## src/rtl/iq_byte_packer_pkg.sv

```systemverilog
// Shared constants, FSM encoding and byte-select helper for the IQ byte packer.
package iq_byte_packer_pkg;

    localparam int IQ_WIDTH       = 24;
    localparam int BYTES_PER_PAIR = 6;
    localparam int PAIR_WIDTH     = 2 * IQ_WIDTH;
    localparam int IDX_WIDTH      = 3;

    localparam logic [IDX_WIDTH-1:0] LAST_IDX = IDX_WIDTH'(BYTES_PER_PAIR - 1);

    typedef enum logic {
        ST_IDLE = 1'b0,
        ST_SEND = 1'b1
    } state_e;

    // Byte 0 is the most significant byte of I, byte 5 the least significant of Q.
    function automatic logic [7:0] pair_byte(input logic [PAIR_WIDTH-1:0] pair,
                                             input logic [IDX_WIDTH-1:0]  idx);
        logic [7:0] b;
        case (idx)
            3'd0:    b = pair[47:40];
            3'd1:    b = pair[39:32];
            3'd2:    b = pair[31:24];
            3'd3:    b = pair[23:16];
            3'd4:    b = pair[15:8];
            3'd5:    b = pair[7:0];
            default: b = 8'h00;
        endcase
        return b;
    endfunction

endpackage

```

## src/rtl/iq_byte_packer_if.sv

```systemverilog
// Sample input strobe and byte output stream of the IQ byte packer.
interface iq_byte_packer_if;

    logic                                  in_strobe;
    logic [iq_byte_packer_pkg::IQ_WIDTH-1:0] in_data_I;
    logic [iq_byte_packer_pkg::IQ_WIDTH-1:0] in_data_Q;
    logic [7:0]                            out_data;
    logic                                  out_valid;
    logic                                  out_ready;
    logic                                  out_first;
    logic                                  out_last;

    modport master (
        output in_strobe, in_data_I, in_data_Q, out_ready,
        input  out_data, out_valid, out_first, out_last
    );

    modport slave (
        input  in_strobe, in_data_I, in_data_Q, out_ready,
        output out_data, out_valid, out_first, out_last
    );

endinterface

```

## src/rtl/iq_fifo.sv

```systemverilog
// Synchronous FIFO with combinational read of the head entry, zero-latency level.
// Push when full and pop when empty are ignored.
module iq_fifo #(
    parameter  int WIDTH = 48,
    parameter  int DEPTH = 16,
    localparam int AW    = $clog2(DEPTH)
) (
    input  logic             clk,
    input  logic             rst,
    input  logic             push,
    input  logic [WIDTH-1:0] push_dat,
    input  logic             pop,
    output logic [WIDTH-1:0] pop_dat,
    output logic             full,
    output logic             empty,
    output logic [AW:0]      level
);

    logic [WIDTH-1:0] mem_q [DEPTH];
    logic [AW-1:0]    wr_ptr_q, wr_ptr_d;
    logic [AW-1:0]    rd_ptr_q, rd_ptr_d;
    logic [AW:0]      level_q, level_d;
    logic             wr_en, rd_en;

    assign full    = (level_q == (AW+1)'(DEPTH));
    assign empty   = (level_q == '0);
    assign level   = level_q;
    assign pop_dat = mem_q[rd_ptr_q];
    assign wr_en   = push && !full;
    assign rd_en   = pop && !empty;

    // Pointers are AW bits wide so they wrap modulo DEPTH on their own.
    always_comb begin
        wr_ptr_d = wr_ptr_q;
        rd_ptr_d = rd_ptr_q;
        level_d  = level_q;
        if (wr_en) wr_ptr_d = wr_ptr_q + AW'(1);
        if (rd_en) rd_ptr_d = rd_ptr_q + AW'(1);
        case ({wr_en, rd_en})
            2'b10:   level_d = level_q + (AW+1)'(1);
            2'b01:   level_d = level_q - (AW+1)'(1);
            default: level_d = level_q;
        endcase
    end

    always_ff @(posedge clk) begin
        if (rst) begin
            wr_ptr_q <= '0;
            rd_ptr_q <= '0;
            level_q  <= '0;
        end else begin
            wr_ptr_q <= wr_ptr_d;
            rd_ptr_q <= rd_ptr_d;
            level_q  <= level_d;
        end
    end

    always_ff @(posedge clk) begin
        if (wr_en) mem_q[wr_ptr_q] <= push_dat;
    end

endmodule

```

## src/rtl/iq_byte_packer.sv

```systemverilog
// Buffers 24-bit I/Q pairs and serialises each into six bytes on a valid/ready stream.
// Strobe to first byte: two cycles; output held while stalled, input drops counted when full.
module iq_byte_packer
    import iq_byte_packer_pkg::*;
#(
    parameter int FIFO_DEPTH = 16,
    parameter int CNT_WIDTH  = 16
) (
    input  logic                        clock,
    input  logic                        reset,
    iq_byte_packer_if.slave             bus,
    input  logic                        clear_overflow,
    output logic                        overflow,
    output logic [CNT_WIDTH-1:0]        overflow_count,
    output logic [$clog2(FIFO_DEPTH):0] fifo_level
);

    logic                  fifo_push, fifo_pop, fifo_full, fifo_empty, drop;
    logic [PAIR_WIDTH-1:0] fifo_dat;

    state_e                state_q, state_d;
    logic [IDX_WIDTH-1:0]  idx_q, idx_d;
    logic [PAIR_WIDTH-1:0] hold_q, hold_d;
    logic [7:0]            out_data_q, out_data_d;
    logic                  out_valid_q, out_valid_d;
    logic                  out_first_q, out_first_d;
    logic                  out_last_q, out_last_d;
    logic                  overflow_q, overflow_d;
    logic [CNT_WIDTH-1:0]  overflow_count_q, overflow_count_d;
    logic                  out_en;

    assign drop      = bus.in_strobe && fifo_full;
    assign fifo_push = bus.in_strobe && !fifo_full;

    iq_fifo #(
        .WIDTH (PAIR_WIDTH),
        .DEPTH (FIFO_DEPTH)
    ) u_fifo (
        .clk      (clock),
        .rst      (reset),
        .push     (fifo_push),
        .push_dat ({bus.in_data_I, bus.in_data_Q}),
        .pop      (fifo_pop),
        .pop_dat  (fifo_dat),
        .full     (fifo_full),
        .empty    (fifo_empty),
        .level    (fifo_level)
    );

    // The output register may take a new byte when empty or being consumed this cycle.
    assign out_en = !out_valid_q || bus.out_ready;

    always_comb begin
        state_d     = state_q;
        idx_d       = idx_q;
        hold_d      = hold_q;
        out_data_d  = out_data_q;
        out_valid_d = out_valid_q;
        out_first_d = out_first_q;
        out_last_d  = out_last_q;
        fifo_pop    = 1'b0;

        if (out_en) begin
            out_valid_d = 1'b0;
            out_first_d = 1'b0;
            out_last_d  = 1'b0;
        end

        unique case (state_q)
            ST_IDLE: begin
                if (!fifo_empty) begin
                    fifo_pop = 1'b1;
                    hold_d   = fifo_dat;
                    idx_d    = '0;
                    state_d  = ST_SEND;
                end
            end
            ST_SEND: begin
                if (out_en) begin
                    out_data_d  = pair_byte(hold_q, idx_q);
                    out_valid_d = 1'b1;
                    out_first_d = (idx_q == '0);
                    out_last_d  = (idx_q == LAST_IDX);
                    if (idx_q == LAST_IDX) begin
                        idx_d = '0;
                        // Reload straight from the FIFO so the next pair follows with no bubble.
                        if (!fifo_empty) begin
                            fifo_pop = 1'b1;
                            hold_d   = fifo_dat;
                        end else begin
                            state_d = ST_IDLE;
                        end
                    end else begin
                        idx_d = idx_q + IDX_WIDTH'(1);
                    end
                end
            end
            default: state_d = ST_IDLE;
        endcase
    end

    // A drop coinciding with a clear leaves exactly that one drop recorded.
    always_comb begin
        overflow_d       = overflow_q;
        overflow_count_d = overflow_count_q;
        if (clear_overflow) begin
            overflow_d       = drop;
            overflow_count_d = drop ? CNT_WIDTH'(1) : '0;
        end else if (drop) begin
            overflow_d = 1'b1;
            if (overflow_count_q != '1)
                overflow_count_d = overflow_count_q + CNT_WIDTH'(1);
        end
    end

    always_ff @(posedge clock) begin
        if (reset) begin
            state_q          <= ST_IDLE;
            idx_q            <= '0;
            hold_q           <= '0;
            out_data_q       <= '0;
            out_valid_q      <= 1'b0;
            out_first_q      <= 1'b0;
            out_last_q       <= 1'b0;
            overflow_q       <= 1'b0;
            overflow_count_q <= '0;
        end else begin
            state_q          <= state_d;
            idx_q            <= idx_d;
            hold_q           <= hold_d;
            out_data_q       <= out_data_d;
            out_valid_q      <= out_valid_d;
            out_first_q      <= out_first_d;
            out_last_q       <= out_last_d;
            overflow_q       <= overflow_d;
            overflow_count_q <= overflow_count_d;
        end
    end

    assign bus.out_data    = out_data_q;
    assign bus.out_valid   = out_valid_q;
    assign bus.out_first   = out_first_q;
    assign bus.out_last    = out_last_q;
    assign overflow        = overflow_q;
    assign overflow_count  = overflow_count_q;

endmodule

```

## src/flat_wrapper.sv

```systemverilog
// flat-port wrapper written by rule: the top's interface ports become plain ports
module iq_byte_packer_flat import iq_byte_packer_pkg::*;
#(
    parameter int FIFO_DEPTH = 16,
    parameter int CNT_WIDTH  = 16
)
  (clock, reset, clear_overflow, overflow, overflow_count, fifo_level, bus_in_strobe, bus_in_data_I, bus_in_data_Q, bus_out_ready, bus_out_data, bus_out_valid, bus_out_first, bus_out_last);
  iq_byte_packer_if bus_i ();
  input  logic clock;
  input  logic reset;
  input  logic clear_overflow;
  output logic overflow;
  output logic [CNT_WIDTH-1:0] overflow_count;
  output logic [$clog2(FIFO_DEPTH):0] fifo_level;
  input wire logic [$bits(bus_i.in_strobe)-1:0] bus_in_strobe;
  input wire logic [$bits(bus_i.in_data_I)-1:0] bus_in_data_I;
  input wire logic [$bits(bus_i.in_data_Q)-1:0] bus_in_data_Q;
  input wire logic [$bits(bus_i.out_ready)-1:0] bus_out_ready;
  output wire logic [$bits(bus_i.out_data)-1:0] bus_out_data;
  output wire logic [$bits(bus_i.out_valid)-1:0] bus_out_valid;
  output wire logic [$bits(bus_i.out_first)-1:0] bus_out_first;
  output wire logic [$bits(bus_i.out_last)-1:0] bus_out_last;
  assign bus_i.in_strobe = bus_in_strobe;
  assign bus_i.in_data_I = bus_in_data_I;
  assign bus_i.in_data_Q = bus_in_data_Q;
  assign bus_i.out_ready = bus_out_ready;
  assign bus_out_data = bus_i.out_data;
  assign bus_out_valid = bus_i.out_valid;
  assign bus_out_first = bus_i.out_first;
  assign bus_out_last = bus_i.out_last;
  iq_byte_packer #(.FIFO_DEPTH(FIFO_DEPTH), .CNT_WIDTH(CNT_WIDTH)) u_core (.clock(clock), .reset(reset), .bus(bus_i), .clear_overflow(clear_overflow), .overflow(overflow), .overflow_count(overflow_count), .fifo_level(fifo_level));
endmodule
```

## config.mk

```make
export PLATFORM = ihp-sg13g2
export DESIGN_NAME = iq_byte_packer_flat
export DESIGN_NICKNAME = d
export VERILOG_FILES = /design/src/rtl/iq_byte_packer_pkg.sv /design/src/rtl/iq_byte_packer_if.sv /design/src/rtl/iq_fifo.sv /design/src/rtl/iq_byte_packer.sv /design/src/flat_wrapper.sv
export SDC_FILE = /design/constraint.sdc
export NUM_CORES = 1
export LEC_CHECK = 0
export BUFFER_PORTS_ARGS = -buffer_cell sg13g2_buf_2
export CAP_MARGIN = 15
export CORE_AREA = 18 18 512 515
export DETAILED_ROUTE_END_ITERATION = 12
export DIE_AREA = 0 0 530 533
export PLACE_DENSITY = 0.47
export SLEW_MARGIN = 20
export SYNTH_ARGS = -nofsm -noshare
export SYNTH_HDL_FRONTEND = slang
export SYNTH_SLANG_ARGS = --single-unit
```

## constraint.sdc

```tcl
create_clock -name clock -period 1.7 [get_ports clock]
set_input_delay 0.17 -clock clock [delete_from_list [all_inputs] [get_ports clock]]
set_output_delay 0.17 -clock clock [all_outputs]
set_load 0.05 [all_outputs]
```

==> summary.txt, run 1 <==
WL Metal4: 697 um
Design Area, Final: 87,600 sq um
R2r endpoint: u_core.u_fifo.mem_q[6][5]$_DFFE_PP_
Crit end category: flop
Initial antenna violation count: 3
Clock skew: 0.0227 ns
DRC: 0
Avg Synthesized Cell Area: 27.5 sq um
Placed Area: 81,000 sq um
R2R depth: 7
Number of global-route vias before repair: 25,500
Max-slew violations: 0
H-tree Lvls: 4
GR Util All Layers: 0.0676
Mapped Cells: 2,648
RD Place Congestion: 0.448
Initial DRC Count: 670
First-pass GRT wire length: 214 mm
Final wirelength: 148 mm
Ratio of final minimum period to clock period: 0.902
Max_cap viols: 0
Hold Path Class: input pin to flop
PD cells: 644 nW/um^2
Seq/Total Area, Yosys: 0.582
Die H: 533 um
WS Path Type: flop to flop
Tapcell count: 0
Hold violation count in the final report: 0
Via count: 22,400
Hold WS: 0.0933 ns
CTS Sinks: 865
Unrepaired setup endpoints after global routing: yes
Worst VDD drop: 12,300 uV
HPWL Detailed: 109 mm
Total die area: 282,000 sq um
Clock root buffer: buf_16
Violated checks: max-fanout violations
Placement Setup Slack: 0.115 ns
Port buffer count: 85
Post-layout min period: 1.53 ns
Metal3 routed WL: 73.8 mm
Final setup fails: 0
Metal2 Routed Length: 73.9 mm
Crit. Startpoint: u_core.u_fifo.level[2]$_SDFFE_PP0P_
Pre-antenna DRT Iters: 4
Core area: 244,000 sq um
Die X: 530 um
Clk Latency, worst-skew pair: 0.38 ns
Routed len/inst: 38.3 um
Reg clk slew, reported paths: 0.03 ns
Nets: 3,923
Rows: 131
Initial core utilization: 0.298
Max-fanout violation count: 1
Gr ovfl total: 0
Antenna Cells: 0
Pin count of the biggest net entering global routing: 17
Top-level I/O count: 86
FF-to-FF setup slack: 0.17 ns
Worst-Margin Slew: 0.342 ns
Post-route ant nets: 0
Critical Path RT: 1.95 ns
Leakage: 10.4 uW
Distinct cell type count after synthesis: 36
Worst-path fanout max: 6
Worst-case clock buffer depth: 3
FF+latch count, synth: 865
Reg2reg start: u_core.u_fifo.level[2]$_SDFFE_PP0P_
Ys Warns: 1
Top layer in use: Metal5
Status: complete, but fails checks
Final WS setup: 0.167 ns
Arrival @ worst endpoint: 1.79 ns
Share of layout cells above drive strength 1: 0.113
CTS tree: built
CTS Buf Count: 126
Fmax: 652 MHz
Vias per cell: 5.79
Startpoint class of the critical path: flop
Crit path to: u_core.u_fifo.mem_q[6][5]$_DFFE_PP_
Area grow syn2layout: 20.3%
Synth Cell Area: 72,800 sq um
Relative slew margins: 0.864
[how the worst min path moves through the flow]
stage                                               from                                   end  slack, ns  cells after the start
after floorplan           u_core.hold_q[13]$_SDFFE_PP0P_        u_core.hold_q[13]$_SDFFE_PP0P_       0.26                      2
after global placement    u_core.hold_q[34]$_SDFFE_PP0P_        u_core.hold_q[34]$_SDFFE_PP0P_       0.28                      2
after detailed placement  u_core.hold_q[29]$_SDFFE_PP0P_        u_core.hold_q[29]$_SDFFE_PP0P_       0.28                      2
after CTS                              bus_in_data_I[14]  u_core.u_fifo.mem_q[3][38]$_DFFE_PP_      0.001                      2
after global routing                    bus_in_data_Q[6]   u_core.u_fifo.mem_q[8][6]$_DFFE_PP_      0.007                      2
final                                  bus_in_data_I[14]  u_core.u_fifo.mem_q[3][38]$_DFFE_PP_       0.09                      2
[where the power goes]
part / switching, uW / total, uW / internal, uW
combinational: 3190 / 6960 / 3770
clock: 6140 / 17200 / 11100
sequential: 1090 / 32200 / 31100
[synth_stat cells]
cell,instances,area [sq um]
nor3_1,16,145
xor2_1,3,43.5
o21ai_1,23,209
a21o_1,1,12.7
a22oi_1,54,586
xnor2_1,14,203
dfrbpq_1,865,42400
and4_1,4,58.1
nor3_2,3,49.0
nand3_1,20,181
and2_1,8,72.6
a21oi_2,2,29.0
nand2_2,1,10.9
tiehi,1,7.26
inv_1,14,76.2
a221oi_1,3,43.5
and3_1,6,76.2
nand2_1,122,885
buf_1,166,1200
buf_2,66,599
buf_16,9,408
mux2_1,874,15900
buf_4,39,566
or2_1,2,18.1
nor4_1,4,43.5
nand3b_1,2,25.4
or4_1,2,29.0
or3_1,1,12.7
a21oi_1,29,263
nor4_2,2,43.5
nand2b_1,3,27.2
mux4_1,195,7430
nand4_1,10,109
nor2_1,39,283
buf_8,31,731
nor2b_1,14,127
[logic make-up after synthesis]
kind of cell,share of synthesized area
compound gates,0.0157
mux,0.320
buf+inv,0.0492
xor+xnor,0.00339
other cells,0.0000996
simple gates,0.0302
flops,0.582
[routing by layer]
metal	GRT usage	vias to the layer above
Metal1	-	12100
Metal2	0.148	10200
Metal3	0.124	91
Metal4	0.000101	4
Metal5	0	-
[flip-flops by register name, indices dropped and copies added, names as in the netlist, named ones only]
register / cells
u_core.bus.out_data: 8
u_core.bus.out_first: 1
u_core.bus.out_last: 1
u_core.bus.out_valid: 1
u_core.hold_q: 48
u_core.idx_q: 3
u_core.overflow: 1
u_core.overflow_count: 16
u_core.state_q: 1
u_core.u_fifo.level: 5
u_core.u_fifo.mem_q: 768
u_core.u_fifo.rd_ptr_q: 4
u_core.u_fifo.wr_ptr_q: 4
[layout by cell type (no fill, tap or decap), types with 23 or more instances in the layout]
| cell | synthesis | routed |
|---|---|---|
| buf_8 | 31 | 59 |
| nor2_1 | 39 | 39 |
| tiehi | 1 | 865 |
| dlygate4sd3_1 | 0 | 41 |
| mux4_1 | 195 | 195 |
| nand2_1 | 122 | 121 |
| mux2_1 | 874 | 874 |
| buf_16 | 9 | 130 |
| dfrbpq_1 | 865 | 865 |
| buf_4 | 39 | 79 |
| o21ai_1 | 23 | 23 |
| buf_2 | 66 | 159 |
| a22oi_1 | 54 | 54 |
| buf_1 | 166 | 203 |
| a21oi_1 | 29 | 29 |
[final cells by class]
class | count | area, sq um
Clock inverter | 1 | 5.44
Fill cell | 14800 | 157000
Inverter | 14 | 76.2
Multi-Input combinational cell | 1457 | 26900
Clock buffer | 130 | 5900
Sequential cell | 865 | 42400
Tie cell | 865 | 6280
Timing Repair Buffer | 541 | 6120
[worst max-delay path: stages (launching register included)]
cell      delay [ns]
dfrbpq_1        0.24
nor4_2          0.09
a21oi_2         0.14
nand3_1         0.18
nor3_1          0.22
buf_4           0.24
buf_4           0.15
mux2_1          0.16
[what timing repair did]
action | in CTS | in global routing
endpoints found under the setup margin | 0 | 53
gates resized for setup | 0 | 3
setup buffers | 0 | 4
hold endpoints to repair | 134 | 0
hold buffers | 41 | 0
[through the flow]
stage	TNS, ns	util	std cells	power [uW]
after floorplan	0	-	3512	37100
after global placement	0	0.332	3697	39500
after detailed placement	0	0.332	3697	39500
after CTS	0	0.359	3869	56900
after global routing	-0.211	0.359	3873	58400
final	0	0.359	3873	56400
(Power assumes the default switching activity.)
==> run 2, diff against run 1 <==
--- a/config.mk
+++ b/config.mk
@@ -11,6 +11,7 @@
 export DETAILED_ROUTE_END_ITERATION = 12
 export DIE_AREA = 0 0 530 533
 export PLACE_DENSITY = 0.47
+export SETUP_SLACK_MARGIN = 0.1
 export SLEW_MARGIN = 20
 export SYNTH_ARGS = -nofsm -noshare
 export SYNTH_HDL_FRONTEND = slang
==> constraint.sdc (replaced) <==
create_clock -name clock -period 1.89 [get_ports clock]
set_input_delay 0.189 -clock clock [delete_from_list [all_inputs] [get_ports clock]]
set_output_delay 0.189 -clock clock [all_outputs]
set_load 0.05 [all_outputs]
==> run 2 against run 1 <==
Against the previous run:
- the run still ends with max-fanout violations unresolved
- hold slack improved by 0.065 ns
- maximum frequency fell by 8.1%
- global-route usage fell by 0.22 points
==> summary.txt, run 2 (synthesized netlist as in run 1, its figures left out) <==
Critical Path RT: 2.14 ns (+0.19 ns)
Post-layout min period: 1.67 ns (+0.136 ns)
Clock root buffer: buf_16
Max-fanout violation count: 1 (unchanged)
Metal3 routed WL: 71.5 mm (-3.1%)
Initial core utilization: 0.298 (unchanged)
GRT Metal2 Usage: 0.143 (-0.00476)
Seq pwr share: 0.570 (about the same)
Crit end category: flop
Largest register FFs: 768 (unchanged)
FF-to-FF setup slack: 0.22 ns (+0.05 ns)
Fmax: 599 MHz (-8.1%)
Metal2 Routed Length: 71.9 mm (-2.6%)
Worst-case clock buffer depth: 3 (unchanged)
Die X: 530 um (unchanged)
Reg2reg start: u_core.u_fifo.level[0]$_SDFFE_PP0P_
Number of global-route vias before repair: 25,300 (-0.77%)
Share of layout cells above drive strength 1: 0.108 (-0.00506)
Max-slew violations: 0 (unchanged)
Routed len/inst: 37.4 um (-2.5%)
Max_cap viols: 0 (unchanged)
RD Place Congestion: 0.447 (-0.16%)
Unrepaired setup endpoints after global routing: yes
Ratio of final minimum period to clock period: 0.883 (-0.0188)
Startpoint class of the critical path: flop
Most frequent cells in the layout: mux2_1, tiehi, dfrbpq_1, buf_1, mux4_1
Design Area, Final: 87,100 sq um (-0.57%)
Relative slew margins: 0.862 (-0.00183)
Initial antenna violation count: 3 (unchanged)
CTS Sinks: 865 (unchanged)
Gr ovfl total: 0 (unchanged)
Global routing Metal4 resource utilization: 0.000434 (+0.000332)
Clk Latency, worst-skew pair: 0.38 ns (about the same)
Final setup fails: 0 (unchanged)
Post-Place Cells: 3,686 (-0.30%)
Int Power: 41,300 uW (-10%)
Port buffer count: 85 (unchanged)
Initial DRC Count: 680 (+1.5%)
Status: complete, but fails checks
Placed Area: 80,500 sq um (-0.64%)
R2r endpoint: u_core.u_fifo.mem_q[15][0]$_DFFE_PP_
Leakage: 10.4 uW (+0.27%)
Total die area: 282,000 sq um (unchanged)
Pre-antenna DRT Iters: 4 (unchanged)
Final wirelength: 144 mm (-2.9%)
Die H: 533 um (unchanged)
Violated checks: max-fanout violations
Nets: 3,910 (-0.33%)
CTS Buf Count: 126 (unchanged)
Worst-path fanout max: 7 (+1)
Hold violation count in the final report: 0 (unchanged)
Commonest non-fill, non-tap cell in the layout: mux2_1
GR Util All Layers: 0.0654 (-0.00217)
Post-CTS Setup Inserts: 0 (unchanged)
Largest reg by FF count: u_core.u_fifo.mem_q
Reg clk slew, reported paths: 0.03 ns (about the same)
TNS Setup: 0 ns (unchanged)
R2R depth: 7 (unchanged)
H-tree Lvls: 4 (unchanged)
Sw Share: 0.187 (+0.00198)
Grt peak-use layer: Metal2
Hold path cells: 4 (+2)
Core area: 244,000 sq um (unchanged)
WS Path Type: flop to flop
Arrival @ worst endpoint: 1.92 ns (+0.13 ns)
Vias per cell: 5.82 (+0.37%)
DRC: 0 (unchanged)
First-pass GRT wire length: 209 mm (-2.6%)
Worst-Margin Slew: 0.347 ns (+0.00458 ns)
Rows: 131 (unchanged)
Top-level I/O count: 86 (unchanged)
HPWL Detailed: 107 mm (-2.3%)
Grt Metal3 use: 0.120 (-0.00425)
Clock skew: 0.0125 ns (-0.0103 ns)
Hold Path Class: input pin to flop
Finished Layout Cells: 3,860 (-0.34%)
Portion of total power attributed to combinational logic: 0.124 (about the same)
Clock Power Share: 0.306 (about the same)
Pin count of the biggest net entering global routing: 17 (unchanged)
Worst VDD drop: 19,400 uV (+57%)
Via count: 22,400 (+0.031%)
P_sw: 9480 uW (-9.0%)
Min-Delay Endpoint: u_core.hold_q[9]$_SDFFE_PP0P_
Post-route ant nets: 0 (unchanged)
PD cells: 583 nW/um^2 (-9.4%)
Antenna Cells: 0 (unchanged)
Area grow syn2layout: 19.6%
WL Metal4: 684 um (-1.9%)
Hold path start: reset
Hold WS: 0.158 ns (+0.0650 ns)
CTS tree: built
Tapcell count: 0 (unchanged)
==> run 2: layout make-up <==
| class | instances | area, sq um |
|---|---|---|
| multi-input cells | 1457 | 26900 |
| tie cells | 865 | 6280 |
| clock buffers | 130 | 5900 |
| clock inverters | 1 | 5.44 |
| flip-flops and latches | 865 | 42400 |
| fillers | 14800 | 157000 |
| inverters | 14 | 76.2 |
| repair buffers | 528 | 5620 |
==> run 2: power by group through the flow <==
stage | clock [uW] | sequential (uW) | combinational [uW]
6_report | 15600 | 29000 | 6300
4_1_cts | 15800 | 29000 | 6410
5_1_grt | 16400 | 29200 | 6910
2_1_floorplan | 0 | 28900 | 4510
3_3_place_gp | 0 | 29200 | 6350
3_5_place_dp | 0 | 29200 | 6310
==> run 2: how the worst max path moves through the flow <==
| stage | from | endpoint |
|---|---|---|
| floorplan | u_core.u_fifo.level[2]$_SDFFE_PP0P_ | u_core.u_fifo.mem_q[11][27]$_DFFE_PP_ |
| finish | u_core.u_fifo.level[0]$_SDFFE_PP0P_ | u_core.u_fifo.mem_q[15][0]$_DFFE_PP_ |
| global route | u_core.u_fifo.level[3]$_SDFFE_PP0P_ | u_core.u_fifo.mem_q[14][36]$_DFFE_PP_ |
| detailed placement | u_core.u_fifo.level[1]$_SDFFE_PP0P_ | u_core.u_fifo.mem_q[6][39]$_DFFE_PP_ |
| global placement | bus_in_strobe | u_core.u_fifo.mem_q[6][41]$_DFFE_PP_ |
| CTS | u_core.u_fifo.level[1]$_SDFFE_PP0P_ | u_core.u_fifo.mem_q[6][29]$_DFFE_PP_ |
==> run 2: per-layer routing <==
metal / vias up / part of all wire
Metal5: - / 0.00027
Metal1: 12100 / -
Metal3: 103 / 0.50
Metal4: 6 / 0.0047
Metal2: 10200 / 0.50
==> run 2: repair_timing <==
action                                 CTS  global route
gates resized for setup                  1             5
setup endpoints to repair                2           174
endpoints found under the hold margin  109             0
hold buffers                            43             0
pin swaps                                0             2
==> run 2: per-stage QoR <==
stage	total power [uW]	utilization	setup WS [ns]
global route	52500	0.357	0.0623
detailed placement	35500	0.329	0.122
floorplan	33400	-	0.402
CTS	51200	0.357	0.111
global placement	35500	0.329	0.0954
finish	50800	0.357	0.221
==> run 2: critical path, cell delays in order, from the launching register on <==
cell and delay (ns):
dfrbpq_1 0.25, nor4_2 0.11, a21oi_2 0.18, nand3_1 0.21, nor3_1 0.21, buf_2 0.23, buf_1 0.17, mux2_1 0.18
==> run 3, diff against run 2 <==
--- a/config.mk
+++ b/config.mk
@@ -11,8 +11,10 @@
 export DETAILED_ROUTE_END_ITERATION = 12
 export DIE_AREA = 0 0 530 533
 export PLACE_DENSITY = 0.47
+export RECOVER_POWER = 100
 export SETUP_SLACK_MARGIN = 0.1
 export SLEW_MARGIN = 20
 export SYNTH_ARGS = -nofsm -noshare
 export SYNTH_HDL_FRONTEND = slang
 export SYNTH_SLANG_ARGS = --single-unit
+export TNS_END_PERCENT = 5
==> run 3 against run 2 <==
Against the previous run:
- the flow still finishes with violations (max-fanout violations)
- via count shrank 0.18%
- hold slack gained 0.026 ns
- critical path depth grew 1
- sequential share of layout area grew 0.23 points
- sequential power is essentially flat
- die area is the same
- worst setup slack lost 0.056 ns
- sequential cell count is the same
==> summary.txt, run 3 (synthesized netlist as in run 1, its figures left out) <==
Portion of total power attributed to combinational logic: 0.123 (about the same)
Final setup fails: 0 (unchanged)
Clock root buffer: buf_16
DRC: 0 (unchanged)
Nets: 3,910 (unchanged)
Unrepaired setup endpoints after global routing: yes
Final WS setup: 0.165 ns (-0.0562 ns)
Int Power: 41,300 uW (-0.13%)
Die H: 533 um (unchanged)
Commonest non-fill, non-tap cell in the layout: mux2_1
Port buffer count: 85 (unchanged)
Most frequent cells in the layout: mux2_1, dfrbpq_1, tiehi, buf_1, mux4_1
Reg clk slew, reported paths: 0.03 ns (about the same)
Sequential cell area: 42,400 sq um (about the same)
Largest register FFs: 768 (unchanged)
Largest reg by FF count: u_core.u_fifo.mem_q
Initial core utilization: 0.298 (unchanged)
Rows: 131 (unchanged)
CTS Buf Count: 126 (unchanged)
Via count: 22,400 (-0.18%)
Status: complete, but fails checks
WS Path Type: flop to flop
Clk Latency, worst-skew pair: 0.37 ns (about the same)
Worst-case clock buffer depth: 3 (unchanged)
Post-Place Cells: 3,686 (unchanged)
Sw Share: 0.186 (about the same)
Seq pwr share: 0.570 (about the same)
Initial DRC Count: 652 (-4.1%)
P_sw: 9460 uW (-0.18%)
GR Util All Layers: 0.0654 (unchanged)
Ratio of final minimum period to clock period: 0.913 (+0.0297)
Total die area: 282,000 sq um (unchanged)
Routed len/inst: 37.3 um (about the same)
Max-fanout violation count: 1 (unchanged)
Startpoint class of the critical path: flop
Crit end category: flop
Fmax: 580 MHz (-3.3%)
Initial antenna violation count: 5 (+2)
Die X: 530 um (unchanged)
Max-slew violations: 0 (unchanged)
Arrival @ worst endpoint: 1.97 ns (+0.05 ns)
First-pass GRT wire length: 209 mm (unchanged)
Fillers: 14,800 (+0.28%)
PnR Total Power: 50,800 uW (-0.14%)
Hold violation count in the final report: 0 (unchanged)
RD Place Congestion: 0.447 (unchanged)
Core area: 244,000 sq um (unchanged)
Clock skew: 0.0123 ns (-0.000158 ns)
Post-route ant nets: 0 (unchanged)
Final core utilization: 0.355 (-0.00171)
TNS Setup: 0 ns (unchanged)
Placement Setup Slack: 0.122 ns (unchanged)
CTS tree: built
Clock Power Share: 0.307 (about the same)
Antenna Cells: 0 (unchanged)
Post-CTS Setup Inserts: 0 (unchanged)
H-tree Lvls: 4 (unchanged)
Finished Layout Cells: 3,860 (unchanged)
Gr ovfl total: 0 (unchanged)
Leakage: 10.4 uW (+0.11%)
Area grow syn2layout: 19.0%
Post-layout min period: 1.73 ns (+0.0562 ns)
Pre-antenna DRT Iters: 5 (+1)
Hold Path Class: input pin to flop
Critical Path RT: 2.14 ns (about the same)
Share of layout cells above drive strength 1: 0.0891 (-0.0187)
Tapcell count: 0 (unchanged)
Relative slew margins: 0.836 (-0.0255)
Worst-Margin Slew: 0.410 ns (+0.0640 ns)
Violated checks: max-fanout violations
HPWL Detailed: 107 mm (unchanged)
CTS Sinks: 865 (unchanged)
Worst-path fanout max: 8 (+1)
Area of the multi-input gates: 26,900 sq um (about the same)
Number of global-route vias before repair: 25,300 (unchanged)
Pin count of the biggest net entering global routing: 17 (unchanged)
Final wirelength: 144 mm (about the same)
Vias per cell: 5.80 (-0.18%)
PD cells: 585 nW/um^2 (+0.34%)
Top-level I/O count: 86 (unchanged)
Worst VDD drop: 19,400 uV (-0.36%)
Max_cap viols: 0 (unchanged)
==> run 3: cell count changes in the layout (fill, tap and decap cells not counted), moves of 9 or more <==
cell   change
buf_2     -33
buf_4     -26
buf_1     +68
buf_8      -9
==> run 3: final timing paths <==
kind	from	end	slack, ns	cells after the start
worst max-delay path	u_core.u_fifo.level[0]$_SDFFE_PP0P_	u_core.u_fifo.mem_q[0][18]$_DFFE_PP_	0.16	8
worst min register to register	u_core.hold_q[1]$_SDFFE_PP0P_	u_core.hold_q[1]$_SDFFE_PP0P_	0.29	2
worst max register to register	u_core.u_fifo.level[0]$_SDFFE_PP0P_	u_core.u_fifo.mem_q[0][18]$_DFFE_PP_	0.16	8
worst min-delay path	bus_in_strobe	u_core.u_fifo.level[4]$_SDFFE_PP0P_	0.18	5
==> run 3: critical path, stage by stage, from the launching register on <==
cell and delay [ns]:
dfrbpq_1 0.23, or4_1 0.24, o21ai_1 0.11, buf_1 0.18, nor3_2 0.09, nand2_1 0.11, buf_8 0.13, buf_1 0.27
mux2_1 0.23
==> run 3: final cells by class <==
cell class	instances	share of cell area
repair buffers	528	0.0602
clock buffers	130	0.0680
flip-flops and latches	865	0.489
multi-input cells	1457	0.310
tie cells	865	0.0724
clock inverters	1	0.0000628
inverters	14	0.000879
==> run 3: stage by stage <==
stage / hold slack, ns / instance area (sq um)
after global placement: 0.277 / 80500
after CTS: 0.0592 / 87100
after floorplan: 0.264 / 79100
after global routing: 0.0970 / 86700
after detailed placement: 0.279 / 80500
final: 0.185 / 86700
==> run 3: metal layers <==
| metal | vias to the layer above | wire length (um) | track usage |
|---|---|---|---|
| Metal3 | 110 | 71400 | 0.120 |
| Metal1 | 12100 | - | - |
| Metal5 | - | 21 | 0 |
| Metal2 | 10200 | 71500 | 0.143 |
| Metal4 | 4 | 1120 | 0.000434 |
==> run 3: power groups by stage <==
stage          Sequential [uW]  Clock [uW]  Combinational (uW)
2_1_floorplan            28900           0                4510
4_1_cts                  29000       15800                6410
5_1_grt                  29200       16400                6850
3_3_place_gp             29200           0                6350
3_5_place_dp             29200           0                6310
6_report                 29000       15600                6240
==> run 3: what timing repair did <==
item | in CTS | in global routing
setup endpoints to repair | 2 | 174
endpoints found under the hold margin | 109 | 0
resized for setup | 1 | 3
hold buffers | 43 | 0
gates cloned | 0 | 0
